===== src/rtl/write_aligner_if.sv =====
// write_aligner_if: store request and memory write channel bundle
interface write_aligner_if;
  logic        req_valid;
  logic        req_ready;
  logic [4:0]  mem_op;
  logic [31:0] addr;
  logic [31:0] datain;
  logic        mem_valid;
  logic        mem_ready;
  logic [31:0] mem_addr;
  logic [31:0] mem_wdata;
  logic [3:0]  mem_web;
  logic        done;
  logic        split;
  logic        op_err;
  modport master (
    output req_valid, mem_op, addr, datain, mem_ready,
    input  req_ready, mem_valid, mem_addr, mem_wdata, mem_web, done, split, op_err
  );
  modport slave (
    input  req_valid, mem_op, addr, datain, mem_ready,
    output req_ready, mem_valid, mem_addr, mem_wdata, mem_web, done, split, op_err
  );
endinterface


===== src/rtl/write_aligner.sv =====
// write_aligner: splits unaligned byte/half/word stores into lane-shifted word writes
module write_aligner (
  input logic clk,
  input logic rst,
  write_aligner_if.slave bus
);
  typedef enum logic [1:0] {IDLE, WR0, WR1} state_t;
  state_t      state;
  logic [1:0]  off;
  logic [3:0]  mask;
  logic [31:0] data;
  logic        two;
  logic [1:0]  in_sz;
  logic [1:0]  in_off;
  logic [3:0]  in_mask;
  logic        in_two;
  always_comb begin
    in_sz   = bus.mem_op[1:0];
    in_off  = bus.addr[1:0];
    in_mask = in_sz == 2'b00 ? 4'b0001 : in_sz == 2'b01 ? 4'b0011 : 4'b1111;
    in_two  = (in_sz == 2'b01 && in_off == 2'd3) || (in_sz == 2'b10 && in_off != 2'd0);
  end
  assign bus.req_ready = state == IDLE;
  // Memory-side outputs are loaded on state entry so they hold under backpressure.
  always_ff @(posedge clk or posedge rst) begin
    if (rst) begin
      state         <= IDLE;
      off           <= 2'd0;
      mask          <= 4'd0;
      data          <= 32'd0;
      two           <= 1'b0;
      bus.mem_valid <= 1'b0;
      bus.mem_addr  <= 32'd0;
      bus.mem_wdata <= 32'd0;
      bus.mem_web   <= 4'd0;
      bus.done      <= 1'b0;
      bus.split     <= 1'b0;
      bus.op_err    <= 1'b0;
    end else begin
      bus.done   <= 1'b0;
      bus.split  <= 1'b0;
      bus.op_err <= 1'b0;
      case (state)
        IDLE: if (bus.req_valid) begin
          if (in_sz == 2'b11) begin
            bus.done   <= 1'b1;
            bus.op_err <= 1'b1;
          end else begin
            state         <= WR0;
            off           <= in_off;
            mask          <= in_mask;
            data          <= bus.datain;
            two           <= in_two;
            bus.mem_valid <= 1'b1;
            bus.mem_addr  <= {bus.addr[31:2], 2'b00};
            bus.mem_wdata <= bus.datain << {in_off, 3'b000};
            bus.mem_web   <= in_mask << in_off;
          end
        end
        WR0: if (bus.mem_ready) begin
          if (two) begin
            state         <= WR1;
            bus.mem_addr  <= bus.mem_addr + 32'd4;
            bus.mem_wdata <= data >> (6'd32 - {1'b0, off, 3'b000});
            bus.mem_web   <= mask >> (3'd4 - {1'b0, off});
          end else begin
            state         <= IDLE;
            bus.mem_valid <= 1'b0;
            bus.mem_addr  <= 32'd0;
            bus.mem_wdata <= 32'd0;
            bus.mem_web   <= 4'd0;
            bus.done      <= 1'b1;
          end
        end
        WR1: if (bus.mem_ready) begin
          state         <= IDLE;
          bus.mem_valid <= 1'b0;
          bus.mem_addr  <= 32'd0;
          bus.mem_wdata <= 32'd0;
          bus.mem_web   <= 4'd0;
          bus.done      <= 1'b1;
          bus.split     <= 1'b1;
        end
        default: state <= IDLE;
      endcase
    end
  end
endmodule


===== src/flat_wrapper.sv =====
// flat-port wrapper written by rule: the top's interface ports become plain ports
module write_aligner_flat 
  (clk, rst, bus_req_valid, bus_mem_op, bus_addr, bus_datain, bus_mem_ready, bus_req_ready, bus_mem_valid, bus_mem_addr, bus_mem_wdata, bus_mem_web, bus_done, bus_split, bus_op_err);
  write_aligner_if bus_i ();
  input logic clk;
  input logic rst;
  input wire logic [$bits(bus_i.req_valid)-1:0] bus_req_valid;
  input wire logic [$bits(bus_i.mem_op)-1:0] bus_mem_op;
  input wire logic [$bits(bus_i.addr)-1:0] bus_addr;
  input wire logic [$bits(bus_i.datain)-1:0] bus_datain;
  input wire logic [$bits(bus_i.mem_ready)-1:0] bus_mem_ready;
  output wire logic [$bits(bus_i.req_ready)-1:0] bus_req_ready;
  output wire logic [$bits(bus_i.mem_valid)-1:0] bus_mem_valid;
  output wire logic [$bits(bus_i.mem_addr)-1:0] bus_mem_addr;
  output wire logic [$bits(bus_i.mem_wdata)-1:0] bus_mem_wdata;
  output wire logic [$bits(bus_i.mem_web)-1:0] bus_mem_web;
  output wire logic [$bits(bus_i.done)-1:0] bus_done;
  output wire logic [$bits(bus_i.split)-1:0] bus_split;
  output wire logic [$bits(bus_i.op_err)-1:0] bus_op_err;
  assign bus_i.req_valid = bus_req_valid;
  assign bus_i.mem_op = bus_mem_op;
  assign bus_i.addr = bus_addr;
  assign bus_i.datain = bus_datain;
  assign bus_i.mem_ready = bus_mem_ready;
  assign bus_req_ready = bus_i.req_ready;
  assign bus_mem_valid = bus_i.mem_valid;
  assign bus_mem_addr = bus_i.mem_addr;
  assign bus_mem_wdata = bus_i.mem_wdata;
  assign bus_mem_web = bus_i.mem_web;
  assign bus_done = bus_i.done;
  assign bus_split = bus_i.split;
  assign bus_op_err = bus_i.op_err;
  write_aligner u_core (.clk(clk), .rst(rst), .bus(bus_i));
endmodule

===== config.mk =====
export PLATFORM = ihp-sg13g2
export DESIGN_NAME = write_aligner_flat
export DESIGN_NICKNAME = d
export VERILOG_FILES = /design/src/rtl/write_aligner_if.sv /design/src/rtl/write_aligner.sv /design/src/flat_wrapper.sv
export SDC_FILE = /design/constraint.sdc
export NUM_CORES = 1
export LEC_CHECK = 0
export ABC_AREA = 1
export CAP_MARGIN = 20
export CORE_UTILIZATION = 30
export DETAILED_ROUTE_END_ITERATION = 12
export DONT_BUFFER_PORTS = 1
export GPL_TIMING_DRIVEN = 1
export SYNTH_ARGS = -nofsm -noshare
export SYNTH_HDL_FRONTEND = slang
export SYNTH_SLANG_ARGS = --single-unit

===== constraint.sdc =====
create_clock -name clk -period 3.1 [get_ports clk]
set_clock_uncertainty 0.15 [all_clocks]
set_input_delay 0.31 -clock clk [delete_from_list [all_inputs] [get_ports clk]]
set_output_delay 0.31 -clock clk [all_outputs]
set_load 0.05 [all_outputs]

==> results of run 1 <==
==> Yosys cell counts (all sizes together) <==
cell type	n
or2	1
a221oi	6
o21ai	76
a21oi	52
and2	1
nor2b	1
nand2	98
nor3	11
a22oi	64
nor2	50
a21o	11
nand4	4
xor2	1
nor4	1
dfrbpq	101
mux2	17
inv	96
nand3	21
tielo	1
nand2b	6
buf	35
==> cells in the final DEF, fill, tap and decap left out, types with 3 or more instances in the layout <==
| cell | Yosys | final |
|---|---|---|
| a21o_1 | 11 | 11 |
| a21oi_1 | 52 | 52 |
| a221oi_1 | 6 | 6 |
| a22oi_1 | 64 | 64 |
| buf_1 | 35 | 60 |
| buf_16 | 0 | 16 |
| dfrbpq_1 | 101 | 101 |
| dlygate4sd3_1 | 0 | 62 |
| inv_1 | 95 | 106 |
| mux2_1 | 17 | 17 |
| nand2_1 | 95 | 95 |
| nand2_2 | 3 | 3 |
| nand2b_1 | 6 | 6 |
| nand3_1 | 21 | 21 |
| nand4_1 | 4 | 4 |
| nor2_1 | 48 | 48 |
| nor3_1 | 7 | 7 |
| nor3_2 | 4 | 4 |
| o21ai_1 | 76 | 76 |
==> flip-flops by register name, summed over array words and instances (netlist names), 2 cells and up <==
name and cells:
u_core.data 24, u_core.off 2, u_core.bus.mem_wdata 32, u_core.state 2, u_core.bus.mem_web 4, u_core.bus.mem_addr 30
u_core.mask 2
==> power by group through the flow <==
stage                     sequential, mW  clock (mW)  combinational, mW
final                               3.52        1.18               1.20
after global placement              3.55           0               1.13
after floorplan                     3.39           0              0.850
after detailed placement            3.55           0               1.14
after global routing                3.59        1.25               1.35
after CTS                           3.54        1.20               1.20
==> per-layer routing <==
metal   up-vias  track usage  part of all wire  wire length, µm
Metal1     2525            -                 -                -
Metal2     2261        0.178              0.51            12700
Metal3      173        0.113              0.44            11100
Metal4        9      0.00336             0.046             1160
Metal5        -            0            0.0011               28
==> cells by family (layout without fill, tap and decap cells) <==
kind of cell | after synthesis | count (layout) | synth area share
AO/OA/AOI/OAI | 209 | 209 | 0.215
XOR/XNOR | 1 | 1 | 0.00150
buffers and inverters | 131 | 248 | 0.0804
flip-flops | 101 | 101 | 0.511
multiplexers | 17 | 17 | 0.0318
other | 1 | 2 | 0.000749
AND/OR/NAND/NOR | 194 | 194 | 0.160
==> per-stage QoR <==
| step | utilization | area (µm²) |
|---|---|---|
| final | 0.368 | 11700 |
| after global routing | 0.368 | 11700 |
| after CTS | 0.368 | 11700 |
| after detailed placement | 0.311 | 9900 |
| after global placement | 0.311 | 9900 |
| after floorplan | - | 9700 |
==> final cells by class <==
cell class | count | share of cell area
Sequential cell | 101 | 0.422
Tie cell | 2 | 0.00124
Inverter | 96 | 0.0448
Clock inverter | 11 | 0.00511
Multi-Input combinational cell | 421 | 0.338
Clock buffer | 17 | 0.0640
Timing Repair Buffer | 124 | 0.125
==> worst paths after layout <==
path | end | cells after the start | slack (ps)
max in group asynchronous | u_core.state[1]$_DFFE_PP0P_ | 4 | 1820
min in group asynchronous | u_core.data[23]$_DFFE_PP0P_ | 1 | 210
hold / removal | u_core.bus.mem_addr[15]$_DFFE_PP0P_ | 2 | 20
setup reg to reg | u_core.bus.mem_addr[31]$_DFFE_PP0P_ | 13 | 450
setup / recovery | u_core.bus.mem_addr[31]$_DFFE_PP0P_ | 13 | 450
hold reg to reg | u_core.data[13]$_DFFE_PP0P_ | 2 | 160
==> out/results.ini, run 1 <==
[timing]
hold_slack_ps = 16.5
rsz0062_at_grt = no
setup_violations = 0
drv_slew = 0
tns_ps = 0
worst_slack_ps = 446
tightest_slew_ps = 814
slew_headroom = 0.675
period_share = 0.856
fin_crit_ps = 2650
hold_viol = 0
max_freq_mhz = 377
fanout_violations = 1

[place]
io_buffers = 0
place_ws_ps = 487
placedCellCount = 682
finalWeightedCongestion = 0.506
dp_hpwl_um = 18800

[synthesis]
syn-mean-instance-area_um2 = 14.8
synth_area_leader_cell = dfrbpq_1
ys_types = 25
synth-seq-cells = 101
synth_top_area_frac = 0.511
postSynthCellCount = 654
ys_top_cells_by_area = dfrbpq_1 51%, a22oi_1 7.2%, nand2_1 7.1%, o21ai_1 7.1%, inv_1 5.3%
synth_warnings = 1
seq_area_frac_synth = 0.511
synth_area_um2 = 9690

[power]
power_frac_comb = 0.204
vdd_drop_max_uv = 3730
netSwitchingFraction = 0.352
p_leak_nw = 1330
p_seq_frac = 0.596
power_switching_mw = 2.08
clockPowerShare = 0.200
power.density_nw_per_um2 = 503
total_power_mw = 5.90
internal_power_mw = 3.82

[global_route]
grt_max_degree = 52
grtUsageTotal = 0.0719
overflow = 0
grt_pass1_vias = 4890
antenna_found_initial = 0
grt_pass1_wl_um = 36600

[min_path]
hp-class = in -> reg
hold_start = bus_addr[15]

[worst_setup_path]
crit_family = simple AND/OR/NAND/NOR gates
critPathMaxStageDelay_ps = 390
cp.required_ps = 3120
worstPathArrival_ps = 2680
rr_startpoint = u_core.bus.mem_addr[2]$_DFFE_PP0P_
path_cells = nand2_2 -> nor2_2 -> nand3_1 -> nor3_2 -> nand4_1 -> nor3_2 -> nand4_1 -> nor3_2 -> nand4_1 -> nor3_2 -> nand4_1 -> nand2_1 -> nand2_2
cpMaxStageDelayCell = dfrbpq_1
crit_fanout = 5
startpoint_type = register
worst-path-buf-inv = 0
crit_path_end_kind = register
crit_path_start = u_core.bus.mem_addr[2]$_DFFE_PP0P_
crit_type = reg -> reg

[clocking]
post-cts-setup-buffers = 0
post_cts_resized = 0
htreeDepth = 4
clkTransAtPathRegs_ps = 30
cts.sinks = 101
cts_tree = built
clockRootBuffer = buf_8
cts_made_buffers = 17
cts_buffer_depth = 2
cts_hold_buf = 61
clk_latency_ps = 300

[routing]
wl_um = 25000
drc = 0
post_drt_wl_per_cell_um = 32.4
via_per_inst = 6.44
drt_pass1_iterations = 4
num_vias = 4968
ant_nets = 0
drt-initial-drc-count = 283

[cells_and_area]
drive_gt1_frac = 0.0376
area_growth_pct = 20.9
num_antenna_cells = 0
fin_cells = 772
multi_input_area_um2 = 3960
regArea_um2 = 4950
fill_cells = 2013
final_nets = 836

[outcome]
violations = max-fanout violations
status = finished with violations

[die]
die-area_um2 = 46100
start_util = 0.305
die_x_um = 215
rows = 47
nWellTaps = 0
ios = 146
core_um2 = 31800
die_y_um = 215

[flow_run]
maxCapViolCount = 0

No activity file was read; power rests on OpenSTA's default activity.
==> run 2: changes to the inputs <==
--- a/config.mk
+++ b/config.mk
@@ -11,6 +11,7 @@
 export DETAILED_ROUTE_END_ITERATION = 12
 export DONT_BUFFER_PORTS = 1
 export GPL_TIMING_DRIVEN = 1
+export MAX_ROUTING_LAYER = Metal4
 export SYNTH_ARGS = -nofsm -noshare
 export SYNTH_HDL_FRONTEND = slang
 export SYNTH_SLANG_ARGS = --single-unit
==> run 2 against run 1 <==
The run still ends with max-fanout violations unresolved. Flip-flop and latch count is the same. Count of clock-buffer cells in the layout is the same. Register-to-register slack is essentially flat. Fmax shrank 0.18%. Design area is the same. Die area is the same. Hold slack is essentially flat. Via count shrank 0.70%. Highest routed layer is now Metal4.
==> out/results.ini, run 2 (same netlist as run 1, synthesis figures left out) <==
[cells_and_area]
largest_register_ffs = 32  ; unchanged
final_common_cell = inv_1  ; unchanged
num_antenna_cells = 0  ; unchanged
reg_top3 = u_core.bus.mem_wdata x32, u_core.bus.mem_addr x30, u_core.data x24  ; unchanged
regMostFlops = u_core.bus.mem_wdata  ; unchanged
fin_cells = 772  ; unchanged
final_nets = 836  ; unchanged
layout_common_cells = 106 x inv_1, 101 x dfrbpq_1, 95 x nand2_1, 76 x o21ai_1, 64 x a22oi_1  ; unchanged
area_growth_pct = 20.9  ; unchanged
drive_gt1_frac = 0.0376  ; unchanged

[place]
finalWeightedCongestion = 0.628  ; was 0.506
dp_hpwl_um = 18800  ; unchanged
placedCellCount = 682  ; unchanged
io_buffers = 0  ; unchanged

[worst_setup_path]
crit_type = reg -> reg  ; unchanged
crit_family = simple AND/OR/NAND/NOR gates  ; unchanged
worst-path-buf-inv = 0  ; unchanged
rr_startpoint = u_core.bus.mem_addr[2]$_DFFE_PP0P_  ; unchanged
r2r_slack_ps = 440  ; was 450 ps
startpoint_type = register  ; unchanged
path_cells = nand2_2 -> nor2_2 -> nand3_1 -> nor3_2 -> nand4_1 -> nor3_2 -> nand4_1 -> nor3_2 -> nand4_1 -> nor3_2 -> nand4_1 -> nand2_1 -> nand2_2  ; unchanged
crit_path_end_kind = register  ; unchanged
path_depth = 13  ; unchanged
crit-reg2reg-capture = u_core.bus.mem_addr[31]$_DFFE_PP0P_  ; unchanged
critPathMaxStageDelay_ps = 380  ; was 390 ps
cp.required_ps = 3120  ; about the same
crit_path_start = u_core.bus.mem_addr[2]$_DFFE_PP0P_  ; unchanged
worstPathArrival_ps = 2680  ; about the same
cpMaxStageDelayCell = dfrbpq_1  ; unchanged
crit_fanout = 5  ; unchanged
reg2regPathDepth = 13  ; unchanged
cp-endpoint = u_core.bus.mem_addr[31]$_DFFE_PP0P_  ; unchanged

[die]
die_x_um = 215  ; unchanged
start_util = 0.305  ; unchanged
die-area_um2 = 46100  ; unchanged
rows = 47  ; unchanged
ios = 146  ; unchanged
die_y_um = 215  ; unchanged
core_um2 = 31800  ; unchanged
nWellTaps = 0  ; unchanged

[clocking]
htreeDepth = 4  ; unchanged
clk_latency_ps = 300  ; about the same
cts.sinks = 101  ; unchanged
clkTransAtPathRegs_ps = 30  ; about the same
post_cts_resized = 0  ; unchanged
clockRootBuffer = buf_8  ; unchanged
cts_made_buffers = 17  ; unchanged
cts_tree = built  ; unchanged
cts_buffer_depth = 2  ; unchanged

[routing]
num_vias = 4933  ; was 4968
drt_pass1_iterations = 5  ; was 4
via_per_inst = 6.39  ; was 6.44
drt-initial-drc-count = 319  ; was 283
ant_nets = 0  ; unchanged
drc = 0  ; unchanged
post_drt_wl_per_cell_um = 32.3  ; was 32.4 µm
wl_um = 24900  ; was 25000 µm

[timing]
tns_ps = 0  ; unchanged
setup_violations = 0  ; unchanged
slew_headroom = 0.693  ; was 0.675
tightest_slew_ps = 770  ; was 814 ps
drv_slew = 0  ; unchanged
rsz0062_at_grt = no  ; unchanged
fin_crit_ps = 2660  ; was 2650 ps
period_share = 0.858  ; was 0.856
fanout_violations = 1  ; unchanged
max_freq_mhz = 376  ; was 377 MHz
hold_viol = 0  ; unchanged

[global_route]
grtUsageTotal = 0.0994  ; was 0.0719
grt_pass1_wl_um = 36700  ; was 36600 µm
grt_pass1_vias = 4916  ; was 4890
grt_max_degree = 52  ; unchanged
antenna_found_initial = 0  ; unchanged
overflow = 0  ; unchanged

[power]
vdd_drop_max_uv = 3720  ; was 3730 µV
power.density_nw_per_um2 = 503  ; about the same
p_leak_nw = 1330  ; unchanged

[outcome]
status = finished with violations  ; unchanged
violations = max-fanout violations  ; unchanged

[flow_run]
maxCapViolCount = 0  ; unchanged

[min_path]
hp-class = in -> reg  ; unchanged

## run 2: report_power, final
part	internal, mW	total (mW)	switching [mW]
Combinational	0.481	1.20	0.720
Clock	0.783	1.18	0.397
Sequential	2.56	3.51	0.959
## run 2: final cells by class
type / instances / area [µm²]
Tie cell: 2 / 14.5
Clock inverter: 11 / 59.9
Sequential cell: 101 / 4950
Fill cell: 2013 / 20100
Clock buffer: 17 / 749
Multi-Input combinational cell: 421 / 3960
Timing Repair Buffer: 124 / 1470
Inverter: 96 / 524
## run 2: repair_timing
item / CTS / global route
hold endpoints to repair: 62 / 1
hold buffers: 61 / 1
setup buffers: 0 / 0
## run 2: stage by stage
stage | total power [mW] | instance area, µm² | setup slack (ps) | utilization | hold WS (ps)
after floorplan | 4.24 | 9700 | 694 | - | 124
after global placement | 4.67 | 9900 | 571 | 0.311 | 143
after detailed placement | 4.69 | 9900 | 487 | 0.311 | 145
after CTS | 5.94 | 11700 | 442 | 0.368 | 0.723
after global routing | 6.19 | 11700 | 240 | 0.368 | 1.68
final | 5.90 | 11700 | 442 | 0.368 | 16.4
## run 2: worst register-to-register path, stage delays in order, from the launching register on
cell and delay [ps]:
dfrbpq_1 380, nand2_2 160, nor2_2 80, nand3_1 190, nor3_2 120, nand4_1 250
nor3_2 170, nand4_1 230, nor3_2 130, nand4_1 250, nor3_2 190, nand4_1 120
nand2_1 70, nand2_2 40
## run 2: how the worst min path moves through the flow
stage                                            from                             endpoint  slack (ps)  cells after the start
after floorplan            u_core.mask[1]$_DFFE_PP0P_           u_core.mask[1]$_DFFE_PP0P_         120                      2
after global placement    u_core.data[10]$_DFFE_PP0P_          u_core.data[10]$_DFFE_PP0P_         140                      2
after detailed placement   u_core.data[8]$_DFFE_PP0P_           u_core.data[8]$_DFFE_PP0P_         150                      2
after CTS                                bus_addr[23]  u_core.bus.mem_addr[23]$_DFFE_PP0P_         0.7                      2
after global routing                     bus_addr[15]  u_core.bus.mem_addr[15]$_DFFE_PP0P_           2                      2
final                                    bus_addr[15]  u_core.bus.mem_addr[15]$_DFFE_PP0P_          20                      2
## run 2: routing by layer
metal   up-vias  part of all wire  routed length [µm]  global-route usage
Metal3      152              0.45               11100               0.113
Metal2     2257              0.51               12700               0.178
Metal1     2524                 -                   -                   -
Metal4        0             0.045                1120             0.00336
Metal5        -                 0                   0                   -
